<file path="src/rtl/cordic_iter.sv">
// Sequential CORDIC engine: one micro-rotation per clock on a shared datapath,
// rotation or vectoring mode, valid/ready handshakes on both sides.
module cordic_iter #(
  parameter int WIDTH = 24,
  parameter int ITER  = 16
) (
  input  logic             clk,
  input  logic             reset_n,
  input  logic             in_valid,
  output logic             in_ready,
  input  logic             in_mode,
  input  logic [WIDTH-1:0] in_x,
  input  logic [WIDTH-1:0] in_y,
  input  logic [WIDTH-1:0] in_z,
  output logic             out_valid,
  input  logic             out_ready,
  output logic [WIDTH-1:0] out_x,
  output logic [WIDTH-1:0] out_y,
  output logic [WIDTH-1:0] out_z,
  output logic             busy
);

  localparam int KW  = $clog2(ITER + 1);
  localparam int TBL = 1 << KW;

  typedef enum logic [1:0] {
    IDLE = 2'd0,
    RUN  = 2'd1,
    DONE = 2'd2
  } state_e;

  // atan(2^-idx) in Q2.(WIDTH-2), rounded; evaluated from a 2^60-scaled series
  function automatic logic [WIDTH-1:0] atan_entry(input int idx);
    logic [63:0] one;
    logic [63:0] acc;
    logic [63:0] term;
    int          sh;
    int          frac_sh;
    one  = 64'd1 << 60;
    acc  = 64'd0;
    term = 64'd0;
    if (idx == 0) begin
      acc = 64'h0C90_FDAA_2216_8C23;
    end else begin
      for (int n = 0; n < 32; n++) begin
        sh = idx * (2 * n + 1);
        if (sh < 61) begin
          term = (one >> sh) / 64'(2 * n + 1);
          if ((n % 2) == 0) begin
            acc = acc + term;
          end else begin
            acc = acc - term;
          end
        end else begin
          term = 64'd0;
        end
      end
    end
    frac_sh = 60 - (WIDTH - 2);
    acc     = acc + (64'd1 << (frac_sh - 1));
    return WIDTH'(acc >> frac_sh);
  endfunction

  logic [WIDTH-1:0] angle_s [TBL];

  for (genvar g = 0; g < TBL; g++) begin : g_tbl
    if (g < ITER) begin : g_ent
      assign angle_s[g] = atan_entry(g);
    end else begin : g_pad
      assign angle_s[g] = '0;
    end
  end

  state_e                  state_q, state_d;
  logic signed [WIDTH-1:0] x_q, x_d;
  logic signed [WIDTH-1:0] y_q, y_d;
  logic signed [WIDTH-1:0] z_q, z_d;
  logic                    mode_q, mode_d;
  logic [KW-1:0]           k_q, k_d;

  logic signed [WIDTH-1:0] xs_s;
  logic signed [WIDTH-1:0] ys_s;
  logic                    dir_pos_s;

  // Shifted operands and rotation direction for the current iteration
  always_comb begin
    xs_s      = x_q >>> k_q;
    ys_s      = y_q >>> k_q;
    dir_pos_s = mode_q ? y_q[WIDTH-1] : ~z_q[WIDTH-1];
  end

  // Next-state and datapath update
  always_comb begin
    state_d = state_q;
    x_d     = x_q;
    y_d     = y_q;
    z_d     = z_q;
    mode_d  = mode_q;
    k_d     = k_q;
    case (state_q)
      IDLE: begin
        if (in_valid) begin
          x_d     = in_x;
          y_d     = in_y;
          z_d     = in_z;
          mode_d  = in_mode;
          k_d     = '0;
          state_d = RUN;
        end else begin
          state_d = IDLE;
        end
      end
      RUN: begin
        if (dir_pos_s) begin
          x_d = x_q - ys_s;
          y_d = y_q + xs_s;
          z_d = z_q - angle_s[k_q];
        end else begin
          x_d = x_q + ys_s;
          y_d = y_q - xs_s;
          z_d = z_q + angle_s[k_q];
        end
        k_d = k_q + KW'(1);
        if (k_q == KW'(ITER - 1)) begin
          state_d = DONE;
        end else begin
          state_d = RUN;
        end
      end
      DONE: begin
        if (out_ready) begin
          state_d = IDLE;
        end else begin
          state_d = DONE;
        end
      end
      default: begin
        state_d = IDLE;
      end
    endcase
  end

  // State and working registers; reset discards any operation in flight
  always_ff @(posedge clk or negedge reset_n) begin
    if (!reset_n) begin
      state_q <= IDLE;
      x_q     <= '0;
      y_q     <= '0;
      z_q     <= '0;
      mode_q  <= 1'b0;
      k_q     <= '0;
    end else begin
      state_q <= state_d;
      x_q     <= x_d;
      y_q     <= y_d;
      z_q     <= z_d;
      mode_q  <= mode_d;
      k_q     <= k_d;
    end
  end

  assign in_ready  = (state_q == IDLE);
  assign out_valid = (state_q == DONE);
  assign busy      = (state_q == RUN) || (state_q == DONE);
  assign out_x     = x_q;
  assign out_y     = y_q;
  assign out_z     = z_q;

endmodule
</file>
<file path="config.mk">
export PLATFORM = ihp-sg13g2
export DESIGN_NAME = cordic_iter
export DESIGN_NICKNAME = d
export VERILOG_FILES = /design/src/rtl/cordic_iter.sv
export SDC_FILE = /design/constraint.sdc
export NUM_CORES = 1
export LEC_CHECK = 0
export BUFFER_PORTS_ARGS = -buffer_cell sg13g2_buf_2
export CORE_MARGIN = 20
export CORE_UTILIZATION = 45
export CTS_BUF_LIST = sg13g2_buf_4 sg13g2_buf_8 sg13g2_buf_16
export CTS_CLUSTER_DIAMETER = 120
export CTS_CLUSTER_SIZE = 5
export DETAILED_ROUTE_END_ITERATION = 10
export HOLD_SLACK_MARGIN = 0.08
export PLACE_DENSITY = 0.6
export SYNTH_ARGS = -nofsm -noshare
export SYNTH_HDL_FRONTEND = slang
export SYNTH_SLANG_ARGS = --single-unit
</file>
<file path="constraint.sdc">
create_clock -name clk -period 5.18 [get_ports clk]
set_input_delay 0.259 -clock clk [delete_from_list [all_inputs] [get_ports clk]]
set_output_delay 0.259 -clock clk [all_outputs]
set_load 0.02 [all_outputs]
</file>
<file path="ihp-sg13g2_excerpts/config.mk">
# From ihp-sg13g2/config.mk (excerpt)
# A value set with ?= is a default, which the design's own settings replace.
export DONT_USE_CELLS += \
sg13g2_lgcp_1 \
sg13g2_sighold \
sg13g2_slgcp_1 \
sg13g2_dfrbp_2
export CORE_MARGIN ?= 17.5
export PLACE_DENSITY ?= 0.65
export MIN_ROUTING_LAYER    ?= Metal2
export MAX_ROUTING_LAYER    ?= Metal5
</file>
<file path="ihp-sg13g2_excerpts/tech.lef">
# From ihp-sg13g2/lef/sg13g2_tech.lef (excerpt)
LAYER Metal1
  TYPE ROUTING ;
  DIRECTION HORIZONTAL ;
  PITCH 0.42 ;
  WIDTH 0.16 ;
END Metal1
LAYER Metal2
  TYPE ROUTING ;
  DIRECTION VERTICAL ;
  PITCH 0.48 ;
  WIDTH 0.20 ;
END Metal2
LAYER Metal3
  TYPE ROUTING ;
  DIRECTION HORIZONTAL ;
  PITCH 0.42 ;
  WIDTH 0.20 ;
END Metal3
LAYER Metal4
  TYPE ROUTING ;
  DIRECTION VERTICAL ;
  PITCH 0.48 ;
  WIDTH 0.20 ;
END Metal4
LAYER Metal5
  TYPE ROUTING ;
  DIRECTION HORIZONTAL ;
  PITCH 0.42 ;
  WIDTH 0.20 ;
END Metal5
# From ihp-sg13g2/lef/sg13g2_stdcell.lef (excerpt)
SITE CoreSite
  CLASS CORE ;
  SIZE 0.48 BY 3.78 ;
END CoreSite
</file>
<file path="ihp-sg13g2_excerpts/setRC.tcl">
# From ihp-sg13g2/setRC.tcl (excerpt)
# Resistance in kohm and capacitance in pF, per um of wire. Final timing uses extracted values instead.
set_layer_rc -layer Metal2 -resistance 2.53519E-03 -capacitance 1.69121E-04
set_layer_rc -layer Metal3 -resistance 1.54329E-03 -capacitance 1.82832E-04
set_layer_rc -layer Metal4 -resistance 6.31424E-04 -capacitance 1.66454E-04
set_layer_rc -layer Metal5 -resistance 6.84051E-04 -capacitance 8.57431E-05
set_wire_rc -signal -resistance 2.07259E-03 -capacitance 1.73072E-04
set_wire_rc -clock -resistance 2.48603E-03 -capacitance 1.44812E-04
</file>
<file path="ihp-sg13g2_excerpts/cells.lib">
/* Excerpt of the cell library that the flow read, with its values unchanged. It holds, for a
   selection of cell families, the type with the most total area after synthesis (run 1). It also
   covers part of the worst setup path after synthesis (run 1). Some of that path's arcs have their
   delay table, with only the index points near the path's slews and loads. Of an arc's conditions,
   only those that set its delay on the path are kept. Everything else is left out. */
/* ihp-sg13g2/lib/sg13g2_stdcell_typ_1p20V_25C.lib */
library (sg13g2_stdcell_typ_1p20V_25C) {
  delay_model : table_lookup;
  capacitive_load_unit (1,pf);
  leakage_power_unit : "1pW";
  time_unit : "1ns";
  voltage_unit : "1V";
  input_threshold_pct_fall : 50;
  input_threshold_pct_rise : 50;
  nom_temperature : 25;
  nom_voltage : 1.2;
  output_threshold_pct_fall : 50;
  output_threshold_pct_rise : 50;
  slew_lower_threshold_pct_fall : 20;
  slew_lower_threshold_pct_rise : 20;
  slew_upper_threshold_pct_fall : 80;
  slew_upper_threshold_pct_rise : 80;
  operating_conditions (sg13g2_stdcell_typ_1p20V_25C) {
    process : 1;
    temperature : 25;
    voltage : 1.2;
  }
  lu_table_template (TIMING_DELAY_7x7ds1) {
    variable_1 : input_net_transition;
    variable_2 : total_output_net_capacitance;
  }
  cell (sg13g2_a221oi_1) {
    area : 14.5152;
    pin (Y) {
      direction : "output";
      function : "!((A1*A2)+(B1*B2)+C1)";
      timing () {
        related_pin : "B1";
        timing_sense : negative_unate;
        timing_type : combinational;
        when : "(A1 * !A2 * B2 * !C1)";
        cell_rise (TIMING_DELAY_7x7ds1) {
          index_1 ("0.0186, 0.0966");
          index_2 ("0.001, 0.0234");
          values ( \
            "0.0954356, 0.296232", \
            "0.122105, 0.32595" \
          );
        }
      }
    }
    pin (A1) {
      direction : "input";
      capacitance : 0.00296655;
      rise_capacitance : 0.00294125;
      fall_capacitance : 0.00299185;
    }
    pin (A2) {
      direction : "input";
      capacitance : 0.00300247;
      rise_capacitance : 0.00305076;
      fall_capacitance : 0.00295419;
    }
    pin (B1) {
      direction : "input";
      capacitance : 0.00292453;
      rise_capacitance : 0.00291621;
      fall_capacitance : 0.00293285;
    }
    pin (B2) {
      direction : "input";
      capacitance : 0.00302059;
      rise_capacitance : 0.00308525;
      fall_capacitance : 0.00295594;
    }
    pin (C1) {
      direction : "input";
      capacitance : 0.0028559;
      rise_capacitance : 0.00293337;
      fall_capacitance : 0.00277843;
    }
  }
  cell (sg13g2_and4_1) {
    area : 14.5152;
    pin (X) {
      direction : "output";
      function : "(A*B*C*D)";
      timing () {
        related_pin : "A";
        timing_sense : positive_unate;
        timing_type : combinational;
        cell_rise (TIMING_DELAY_7x7ds1) {
          index_1 ("0.0186, 0.0966");
          index_2 ("0.001, 0.0234, 0.039");
          values ( \
            "0.113783, 0.19665, 0.242218", \
            "0.14386, 0.227413, 0.2729" \
          );
        }
      }
    }
    pin (A) {
      direction : "input";
      capacitance : 0.00236977;
      rise_capacitance : 0.0023564;
      fall_capacitance : 0.00238314;
    }
    pin (B) {
      direction : "input";
      capacitance : 0.00249579;
      rise_capacitance : 0.00253026;
      fall_capacitance : 0.00246131;
    }
    pin (C) {
      direction : "input";
      capacitance : 0.00249119;
      rise_capacitance : 0.00253497;
      fall_capacitance : 0.00244741;
    }
    pin (D) {
      direction : "input";
      capacitance : 0.00249915;
      rise_capacitance : 0.00255237;
      fall_capacitance : 0.00244592;
    }
  }
  cell (sg13g2_buf_8) {
    area : 23.5872;
    pin (X) {
      direction : "output";
      function : "A";
      timing () {
        related_pin : "A";
        timing_sense : positive_unate;
        timing_type : combinational;
        cell_rise (TIMING_DELAY_7x7ds1) {
          index_1 ("0.0186, 0.0966");
          index_2 ("0.001, 0.1872");
          values ( \
            "0.0558704, 0.128711", \
            "0.0936785, 0.167695" \
          );
        }
      }
    }
    pin (A) {
      direction : "input";
      capacitance : 0.00856578;
      rise_capacitance : 0.00870885;
      fall_capacitance : 0.00842272;
    }
  }
  cell (sg13g2_dfrbpq_1) {
    area : 48.9888;
    cell_leakage_power : 510.516;
    pin (Q) {
      direction : "output";
      function : "IQ";
      timing () {
        related_pin : "CLK";
        timing_sense : non_unate;
        timing_type : rising_edge;
        cell_rise (TIMING_DELAY_7x7ds1) {
          index_1 ("0.0186, 0.0966, 0.174");
          index_2 ("0.001, 0.0234");
          values ( \
            "0.156312, 0.221556", \
            "0.193883, 0.259702", \
            "0.219552, 0.28525" \
          );
        }
      }
    }
    pin (CLK) {
      direction : "input";
      capacitance : 0.00276968;
      rise_capacitance : 0.00296935;
      fall_capacitance : 0.00253673;
    }
    pin (D) {
      direction : "input";
      capacitance : 0.00141962;
      rise_capacitance : 0.00140953;
      fall_capacitance : 0.00142972;
    }
    pin (RESET_B) {
      direction : "input";
      capacitance : 0.00508666;
      rise_capacitance : 0.00509659;
      fall_capacitance : 0.00507838;
    }
    ff (IQ,IQN) {
      clear : "RESET_B'";
      clocked_on : "CLK";
      next_state : "D";
    }
  }
  cell (sg13g2_mux2_1) {
    area : 18.144;
    pin (X) {
      direction : "output";
      function : "(!S*A0)+(S*A1)";
      timing () {
        related_pin : "A1";
        timing_sense : positive_unate;
        timing_type : combinational;
        cell_fall (TIMING_DELAY_7x7ds1) {
          index_1 ("0.0186, 0.0966, 0.174");
          index_2 ("0.001, 0.0234");
          values ( \
            "0.0969935, 0.171768", \
            "0.128675, 0.204437", \
            "0.152699, 0.230586" \
          );
        }
      }
    }
    pin (A0) {
      direction : "input";
      capacitance : 0.00278055;
      rise_capacitance : 0.00282301;
      fall_capacitance : 0.00273808;
    }
    pin (A1) {
      direction : "input";
      capacitance : 0.00288461;
      rise_capacitance : 0.0029269;
      fall_capacitance : 0.00284232;
    }
    pin (S) {
      direction : "input";
      capacitance : 0.00505031;
      rise_capacitance : 0.00509659;
      fall_capacitance : 0.00500403;
    }
  }
  cell (sg13g2_mux4_1) {
    area : 38.1024;
    cell_leakage_power : 464.975;
    pin (X) {
      direction : "output";
      function : "(A0*(!S0*!S1))+(A1*(S0*!S1))+(A2*(!S0*S1))+(A3*(S0*S1))";
    }
    pin (A0) {
      direction : "input";
      capacitance : 0.0027824;
      rise_capacitance : 0.00282588;
      fall_capacitance : 0.00273892;
    }
    pin (A1) {
      direction : "input";
      capacitance : 0.00275974;
      rise_capacitance : 0.00280055;
      fall_capacitance : 0.00271894;
    }
    pin (A2) {
      direction : "input";
      capacitance : 0.00278105;
      rise_capacitance : 0.0028228;
      fall_capacitance : 0.0027393;
    }
    pin (A3) {
      direction : "input";
      capacitance : 0.00284281;
      rise_capacitance : 0.00288339;
      fall_capacitance : 0.00280222;
    }
    pin (S0) {
      direction : "input";
      capacitance : 0.00824878;
      rise_capacitance : 0.00983066;
      fall_capacitance : 0.0066669;
    }
    pin (S1) {
      direction : "input";
      capacitance : 0.00501805;
      rise_capacitance : 0.0050733;
      fall_capacitance : 0.0049628;
    }
  }
  cell (sg13g2_nand3_1) {
    area : 9.072;
    pin (Y) {
      direction : "output";
      function : "!(A*B*C)";
      timing () {
        related_pin : "B";
        timing_sense : negative_unate;
        timing_type : combinational;
        cell_fall (TIMING_DELAY_7x7ds1) {
          index_1 ("0.0186, 0.0966");
          index_2 ("0.001, 0.0234");
          values ( \
            "0.0533148, 0.188643", \
            "0.0793009, 0.223065" \
          );
        }
      }
    }
    pin (A) {
      direction : "input";
      capacitance : 0.00287977;
      rise_capacitance : 0.00291574;
      fall_capacitance : 0.0028438;
    }
    pin (B) {
      direction : "input";
      capacitance : 0.00300949;
      rise_capacitance : 0.00311491;
      fall_capacitance : 0.00290407;
    }
    pin (C) {
      direction : "input";
      capacitance : 0.00297917;
      rise_capacitance : 0.00310025;
      fall_capacitance : 0.00285809;
    }
  }
  cell (sg13g2_nor2_1) {
    area : 7.2576;
    cell_leakage_power : 82.9235;
    pin (Y) {
      direction : "output";
      function : "!(A+B)";
    }
    pin (A) {
      direction : "input";
      capacitance : 0.00304068;
      rise_capacitance : 0.00301218;
      fall_capacitance : 0.00306918;
    }
    pin (B) {
      direction : "input";
      capacitance : 0.00291906;
      rise_capacitance : 0.00299277;
      fall_capacitance : 0.00284534;
    }
  }
  cell (sg13g2_o21ai_1) {
    area : 9.072;
    cell_leakage_power : 126.64;
    pin (Y) {
      direction : "output";
      function : "!((A1+A2)*B1)";
    }
    pin (A1) {
      direction : "input";
      capacitance : 0.00337155;
      rise_capacitance : 0.00346418;
      fall_capacitance : 0.00327892;
    }
    pin (A2) {
      direction : "input";
      capacitance : 0.0033406;
      rise_capacitance : 0.00352754;
      fall_capacitance : 0.00315366;
    }
    pin (B1) {
      direction : "input";
      capacitance : 0.00320963;
      rise_capacitance : 0.00329962;
      fall_capacitance : 0.00311964;
    }
  }
  cell (sg13g2_xnor2_1) {
    area : 14.5152;
    cell_leakage_power : 194.767;
    pin (Y) {
      direction : "output";
      function : "!(A^B)";
    }
    pin (A) {
      direction : "input";
      capacitance : 0.00562179;
      rise_capacitance : 0.00565498;
      fall_capacitance : 0.0055886;
    }
    pin (B) {
      direction : "input";
      capacitance : 0.00508831;
      rise_capacitance : 0.00510961;
      fall_capacitance : 0.00506701;
    }
  }
}
</file>
## Cells and area after synthesis (run 1), for the excerpt's cell types

Cells by type:

| cell type | number | area of all instances (µm²) |
|---|---|---|
| dfrbpq_1 | 80 | 3,919.1 |
| mux4_1 | 48 | 1,828.9 |
| o21ai_1 | 176 | 1,596.7 |
| mux2_1 | 85 | 1,542.2 |
| nor2_1 | 175 | 1,270.1 |
| xnor2_1 | 81 | 1,175.7 |
| a221oi_1 | 61 | 885.4 |
| nand3_1 | 52 | 471.7 |
| buf_8 | 12 | 283.0 |
| and4_1 | 6 | 87.1 |
| other types (26) | 1,035 | 9,491.1 |
| total | 1,811 | 22,551.1 |

## Cell delays on the worst setup path before layout (run 1)

OpenSTA, ideal clock, no wires.

- Path kind: reg-to-reg
- Launch clock arrival: 0.0000 ns

Arcs:

| cell type | pins | transitions | slew at the input (ns) | fanout | load (pF) | arc delay (ns) |
|---|---|---|---|---|---|---|
| dfrbpq_1 | CLK->Q | rise->rise | 0.0000 | 1 | 0.0173 | 0.1948 |
| buf_16 | A->X | rise->rise | 0.0798 | 6 | 0.0443 | 0.0942 |
| buf_16 | A->X | rise->rise | 0.0277 | 10 | 0.0858 | 0.0772 |
| buf_8 | A->X | rise->rise | 0.0354 | 10 | 0.0614 | 0.0877 |
| mux2_1 | S->X | rise->fall | 0.0442 | 2 | 0.0056 | 0.1633 |
| mux2_1 | A1->X | fall->fall | 0.0440 | 1 | 0.0028 | 0.1135 |
| mux2_1 | A1->X | fall->fall | 0.0353 | 1 | 0.0028 | 0.1098 |
| mux4_1 | A3->X | fall->fall | 0.0351 | 3 | 0.0145 | 0.2268 |
| nor4_2 | B->Y | fall->rise | 0.0742 | 3 | 0.0119 | 0.1898 |
| buf_4 | A->X | rise->rise | 0.1626 | 10 | 0.0307 | 0.1630 |
| and4_1 | A->X | rise->rise | 0.0530 | 1 | 0.0039 | 0.1376 |
| buf_4 | A->X | rise->rise | 0.0424 | 5 | 0.0181 | 0.0976 |
| [... 5 more ...] | - | - | - | - | - | - |
| nand4_1 | C->Y | fall->rise | 0.1226 | 1 | 0.0028 | 0.0776 |
| a21o_1 | A2->X | rise->rise | 0.0536 | 1 | 0.0027 | 0.1048 |
| buf_2 | A->X | rise->rise | 0.0278 | 4 | 0.0119 | 0.0772 |
| a22oi_1 | A1->Y | rise->fall | 0.0364 | 1 | 0.0058 | 0.0727 |
| nor3_2 | A->Y | fall->rise | 0.0707 | 3 | 0.0087 | 0.1211 |
| a22oi_1 | B2->Y | rise->fall | 0.0955 | 1 | 0.0036 | 0.0720 |
| buf_4 | A->X | fall->fall | 0.0615 | 4 | 0.0116 | 0.0904 |
| nand3_1 | A->Y | fall->rise | 0.0255 | 1 | 0.0031 | 0.0339 |
| nand3_1 | B->Y | rise->fall | 0.0396 | 3 | 0.0113 | 0.1234 |
| xor2_1 | A->X | fall->fall | 0.1174 | 2 | 0.0056 | 0.1347 |
| a21o_1 | A2->X | fall->fall | 0.0750 | 1 | 0.0029 | 0.1288 |
| a221oi_1 | B1->Y | fall->rise | 0.0278 | 1 | 0.0014 | 0.1023 |

- Arrival: 3.4146 ns
- Data required time: 5.0416 ns
- Setup slack: 1.6270 ns

==> flow_summary.json, run 1 <==
{
  "run_status": "complete, but fails checks",
  "violations": "fanout limit",
  "gpl.final_weighted_congestion": 0.544,
  "crit_type": "register to register",
  "row_count": 58,
  "yosysWarnings": 1,
  "hold_viol": 0,
  "crit_path_max_fanout": 8,
  "design.core.area_sq_mm": 0.0490,
  "skew_ns": 0.0228,
  "first_global_vias": 13000,
  "routed_wl_um": 59300,
  "final_period_minus_worst_setup_slack_ns": 4.64,
  "slew_headroom_pct": 73.4,
  "cts-buffers-inserted": 17,
  "cts_buffer_depth": 2,
  "netlist_cell_types": 36,
  "slew_violations": 0,
  "clk_root_buffer_cell": "sg13g2_buf_8",
  "total_routing_resource_utilization_after_global_routing_pct": 11.0,
  "place_hpwl_um": 48200,
  "tightestPinTransition_ns": 0.666,
  "cts_setup_buffers": 0,
  "number_of_flip_flops_and_latches_in_the_synthesized_netlist": 80,
  "cts.reportedPaths.clkPinSlew_ns": 0.03,
  "floorplan.die.width_um": 264,
  "layout-area-overhead-vs-synth_pct": 5.29,
  "boundaryPins": 152,
  "synth_top_cells_by_count": "sg13g2_o21ai_1, sg13g2_nor2_1, sg13g2_buf_1",
  "dp.cells": 1910,
  "drtAntennaViolNets": 0,
  "num_antenna_cells": 0,
  "finalSetupViolCount": 0,
  "n_fill_cell": 3052,
  "fanout_violations": 1,
  "yosysTopAreaCellShare_pct": 17.4,
  "die_area_sq_mm": 0.0696,
  "worstPathArrival_ns": 4.81,
  "post_drt_via_cell_ratio": 6.86,
  "netlist_top_cells_area": "sg13g2_dfrbpq_1, sg13g2_mux4_1, sg13g2_o21ai_1",
  "synthFlopType": "sg13g2_dfrbpq_1",
  "fmax_mhz": 216,
  "remaining_drcs": 0,
  "setup-tns-final_ns": 0,
  "vias": 13200,
  "syn_nets": 1888,
  "sequential_cell_area_in_the_final_layout_sq_mm": 0.00392,
  "multiInputGateArea_sq_mm": 0.0157,
  "setup.worst_path.start_class": "register",
  "die_height_um": 264,
  "min_period_over_period_pct": 89.5,
  "postSynthCellCount": 1811,
  "maxCapViolations": 0,
  "grt_max_degree": 17,
  "drt_iter0_markers": 756,
  "detail_route.first_pass.iterations": 5,
  "clkLatencyLatePin_ns": 0.32,
  "clock_tree.htree_level_count": 4,
  "nWellTaps": 0,
  "hp-class": "primary input to register",
  "worstPathRequired_ns": 5.36,
  "whs_ns": 0.133,
  "grt_antenna_before_repair": 0,
  "detail_route.wl_per_cell_um": 30.8,
  "end_kind": "register",
  "grt_setup_unrepaired": "false",
  "tritoncts": "done",
  "most_used_standard_cell_by_instance_count_after_synthesis": "sg13g2_o21ai_1",
  "clock_sinks": 80,
  "start_util_pct": 46.0,
  "synth_top_area_cell": "sg13g2_dfrbpq_1",
  "syn_area_per_cell_sq_um": 12.5,
  "synth-seq-area-share_pct": 17.4,
  "mappedNetlistArea_sq_mm": 0.0226,
  "finish.utilization_pct": 48.4,
  "global_route_wire_length_before_repair_um": 90000,
  "layoutNonFillerInstCount": 1929,
  "fraction_of_layout_cells_with_a_size_suffix_above_1_pct": 9.90,
  "buffers_on_ports": 151,
  "final_layout_net_count": 2008,
  "globalRoute.totalOverflow": 0
}
==> flip-flops by register name, summed over array words and instances (netlist names) <==
name,flops
k_q,5
mode_q,1
out_x,24
out_y,24
out_z,24
state_q,2
==> path summary, 6_finish.rpt <==
| kind | startpoint | to | slack, ns | cells after the start |
|---|---|---|---|---|
| max | k_q[1] | out_x[22] | 0.54 | 22 |
| min | in_x[15] | out_x[15] | 0.13 | 3 |
| max reg2reg | k_q[1] | out_x[22] | 0.54 | 22 |
| min reg2reg | out_z[21] | out_z[21] | 0.32 | 2 |
| max in group asynchronous | reset_n | out_x[16] | 3.96 | 5 |
| min in group asynchronous | reset_n | out_z[9] | 0.23 | 1 |
==> what timing repair did <==
item	CTS	global route
endpoints found under the hold margin	1	1
resized for setup	0	0
hold buffers	1	1
endpoints found under the setup margin	0	0
==> cell families after synthesis <==
| kind of cell | Yosys count | share of synthesized area (%) |
|---|---|---|
| xor+xnor | 118 | 7.60 |
| buf+inv | 350 | 13.1 |
| compound gates | 467 | 21.5 |
| simple gates | 663 | 25.4 |
| flops | 80 | 17.4 |
| mux | 133 | 14.9 |
==> per-layer routing <==
| layer | GRT usage (%) | wire length [um] | share of wire, % |
|---|---|---|---|
| Metal5 | 0 | 32 | 0.054 |
| Metal3 | 18.8 | 28300 | 48 |
| Metal4 | 0.374 | 2510 | 4.2 |
| Metal2 | 25.5 | 28500 | 48 |
==> layout make-up <==
cell class	count	area share (%)
inverter	104	2.39
timing repair buffer	347	12.0
sequential	80	16.5
multi-input combinational	1381	66.0
clock buffer	17	3.16
==> placed cells by master, fill, tap and decap left out, drive strengths merged <==
cell         netlist  final
or2               19     19
xnor2             81     81
mux2              85     85
nand2            144    144
nand3             52     52
o21ai            176    176
dlygate4sd3        0      2
a21o              45     45
nand2b            34     34
and2              64     64
inv              104    104
mux4              48     48
nor2             177    177
a22oi             50     50
and4               6      6
nand3b             8      8
and3              14     14
dfrbpq            80     80
xor2              37     37
or3                7      7
nor4              17     17
a21oi            135    135
a221oi            61     61
nor2b             25     25
nand4             25     25
buf              246    362
nor3              71     71
==> metrics by stage <==
stage | worst slack (ns) | instance area, sq um
floorplan | 1.63 | 22600
global placement | 0.781 | 23000
global route | 0.137 | 23700
finish | 0.544 | 23700
detailed placement | 0.663 | 23000
CTS | 0.632 | 23700
==> worst max-delay path, cell delays in order, from the launching register on <==
cell and delay, ns:
sg13g2_dfrbpq_1 0.30, sg13g2_buf_1 0.29, sg13g2_buf_1 0.28, sg13g2_mux2_1 0.23
sg13g2_mux2_1 0.12, sg13g2_mux2_1 0.12, sg13g2_mux4_1 0.24, sg13g2_nor4_2 0.32
sg13g2_nand4_1 0.28, sg13g2_nor4_2 0.26, sg13g2_nand4_1 0.23, sg13g2_o21ai_1 0.31
sg13g2_o21ai_1 0.18, sg13g2_o21ai_1 0.19, sg13g2_or3_1 0.17, sg13g2_a22oi_1 0.07
sg13g2_nor3_2 0.14, sg13g2_a22oi_1 0.14, sg13g2_nand3_1 0.07, sg13g2_nand3_1 0.15
sg13g2_xor2_1 0.15, sg13g2_a21o_1 0.14, sg13g2_a221oi_1 0.11
Power of run 1 is left out: the tool's default activity adds up to more than one toggle a clock period on the data nets, which glitch-free logic cannot reach.
==> run 2: changes to the inputs <==
==> constraint.sdc (replaced) <==
create_clock -name clk -period 5.18 [get_ports clk]
set_input_delay 0.777 -clock clk [delete_from_list [all_inputs] [get_ports clk]]
set_output_delay 0.777 -clock clk [all_outputs]
set_load 0.02 [all_outputs]
==> flow_summary.json, run 2 (synthesis results as in run 1) <==
{
  "design.core.area_sq_mm": 0.0490,
  "die_height_um": 264,
  "cts.reportedPaths.clkPinSlew_ns": 0.03,
  "clock_tree.htree_level_count": 4,
  "gpl.final_weighted_congestion": 0.548,
  "routed_wl_um": 58900,
  "final_period_minus_worst_setup_slack_ns": 4.64,
  "total_routing_resource_utilization_after_global_routing_pct": 11.0,
  "worstPathRequired_ns": 5.35,
  "setup.worst_path.start_class": "register",
  "slew_violations": 0,
  "worstPathArrival_ns": 4.81,
  "ctsHoldBuffers": 0,
  "slew_headroom_pct": 78.2,
  "final_critical_path_setup_slack_ns": 0.540,
  "hp-class": "register to register",
  "remaining_drcs": 0,
  "floorplan.die.width_um": 264,
  "mostFrequentLayoutCell": "sg13g2_buf_1",
  "layout.cell_area.non_filler_sq_mm": 0.0237,
  "fraction_of_layout_cells_with_a_size_suffix_above_1_pct": 9.77,
  "die_area_sq_mm": 0.0696,
  "place_hpwl_um": 48100,
  "start_util_pct": 46.0,
  "cts_setup_buffers": 0,
  "grt_max_degree": 17,
  "buffers_on_ports": 151,
  "clk_root_buffer_cell": "sg13g2_buf_8",
  "crit_path_max_fanout": 8,
  "clock_sinks": 80,
  "drt_iter0_markers": 813,
  "globalRoutemetal3Util_pct": 18.7,
  "final_layout_net_count": 2004,
  "violations": "fanout limit",
  "post_drt_via_cell_ratio": 6.89,
  "clkLatencyLatePin_ns": 0.31,
  "row_count": 58,
  "boundaryPins": 152,
  "grt_setup_unrepaired": "false",
  "cts-buffers-inserted": 17,
  "maxCapViolations": 0,
  "setup-tns-final_ns": 0,
  "finalSetupViolCount": 0,
  "globalRoute.totalOverflow": 0,
  "cts_buffer_depth": 2,
  "run_status": "complete, but fails checks",
  "cts_resized": 0,
  "detail_route.wl_per_cell_um": 30.6,
  "grt_antenna_before_repair": 0,
  "fanout_violations": 1,
  "crit_type": "register to register",
  "postPlaceCellArea_sq_mm": 0.0229,
  "tightestPinTransition_ns": 0.546,
  "skew_ns": 0.00549,
  "fmax_mhz": 216,
  "drtAntennaViolNets": 0,
  "routing_usage_on_metal4_pct": 0.312,
  "global_route_wire_length_before_repair_um": 90100,
  "min_period_over_period_pct": 89.6,
  "finish.utilization_pct": 48.3,
  "first_global_vias": 13000,
  "layout-area-overhead-vs-synth_pct": 5.04,
  "tritoncts": "done",
  "grt_util_metal2_pct": 25.5,
  "global_route.peak_usage_layer": "Metal2",
  "num_antenna_cells": 0,
  "layout.cells.most_common_list": "sg13g2_buf_1, sg13g2_o21ai_1, sg13g2_nor2_1, sg13g2_buf_2, sg13g2_nand2_1",
  "vias": 13300,
  "hold_viol": 0,
  "end_kind": "register",
  "dp_worst_setup_slack_ns": 0.603,
  "nWellTaps": 0,
  "detail_route.first_pass.iterations": 5
}
==> run 2: cell type report <==
class                      instances  area (sq um)
multi-input combinational       1381         15700
timing repair buffer             343          2780
fill                            3049         25400
sequential                        80          3920
inverter                         104           568
clock buffer                      17           749
==> run 2: worst max-delay path, cell delays in order (launching register included) <==
cell and delay (ns):
sg13g2_dfrbpq_1 0.29, sg13g2_buf_8 0.14, sg13g2_buf_1 0.26, sg13g2_buf_1 0.27, sg13g2_mux2_1 0.23, sg13g2_mux4_1 0.20, sg13g2_a22oi_1 0.15, sg13g2_and2_1 0.22
sg13g2_nand3_1 0.24, sg13g2_and2_1 0.17, sg13g2_xnor2_1 0.14, sg13g2_a221oi_1 0.16, sg13g2_or3_1 0.23, sg13g2_a221oi_1 0.28, sg13g2_a21oi_2 0.14, sg13g2_nor4_1 0.16
sg13g2_a22oi_1 0.14, sg13g2_a21oi_1 0.13, sg13g2_nor3_2 0.11, sg13g2_o21ai_1 0.06, sg13g2_nand4_1 0.23, sg13g2_a221oi_1 0.24, sg13g2_nor3_1 0.09, sg13g2_mux2_1 0.13
sg13g2_a221oi_1 0.08
==> run 2: layer usage <==
metal | part of all wire [%] | wire (um)
Metal5 | 0.053 | 31
Metal4 | 4.5 | 2670
Metal3 | 47 | 27900
Metal2 | 48 | 28300
==> run 2: through the flow <==
step | hold slack, ns | instances
finish | 0.319 | 1925
global route | 0.346 | 1925
CTS | 0.321 | 1925
detailed placement | 0.309 | 1908
global placement | 0.307 | 1908
floorplan | 0.307 | 1811
==> run 2: path summary, 6_finish.rpt <==
path | startpoint | endpoint | slack [ns] | cells after the start
max | k_q[1] | out_y[23] | 0.54 | 24
min | out_z[14] | out_z[14] | 0.32 | 2
max reg2reg | k_q[1] | out_y[23] | 0.54 | 24
min reg2reg | out_z[14] | out_z[14] | 0.32 | 2
max in group asynchronous | reset_n | out_x[4] | 3.55 | 5
min in group asynchronous | reset_n | out_z[23] | 0.70 | 1
Power of run 2 is left out for the same reason.
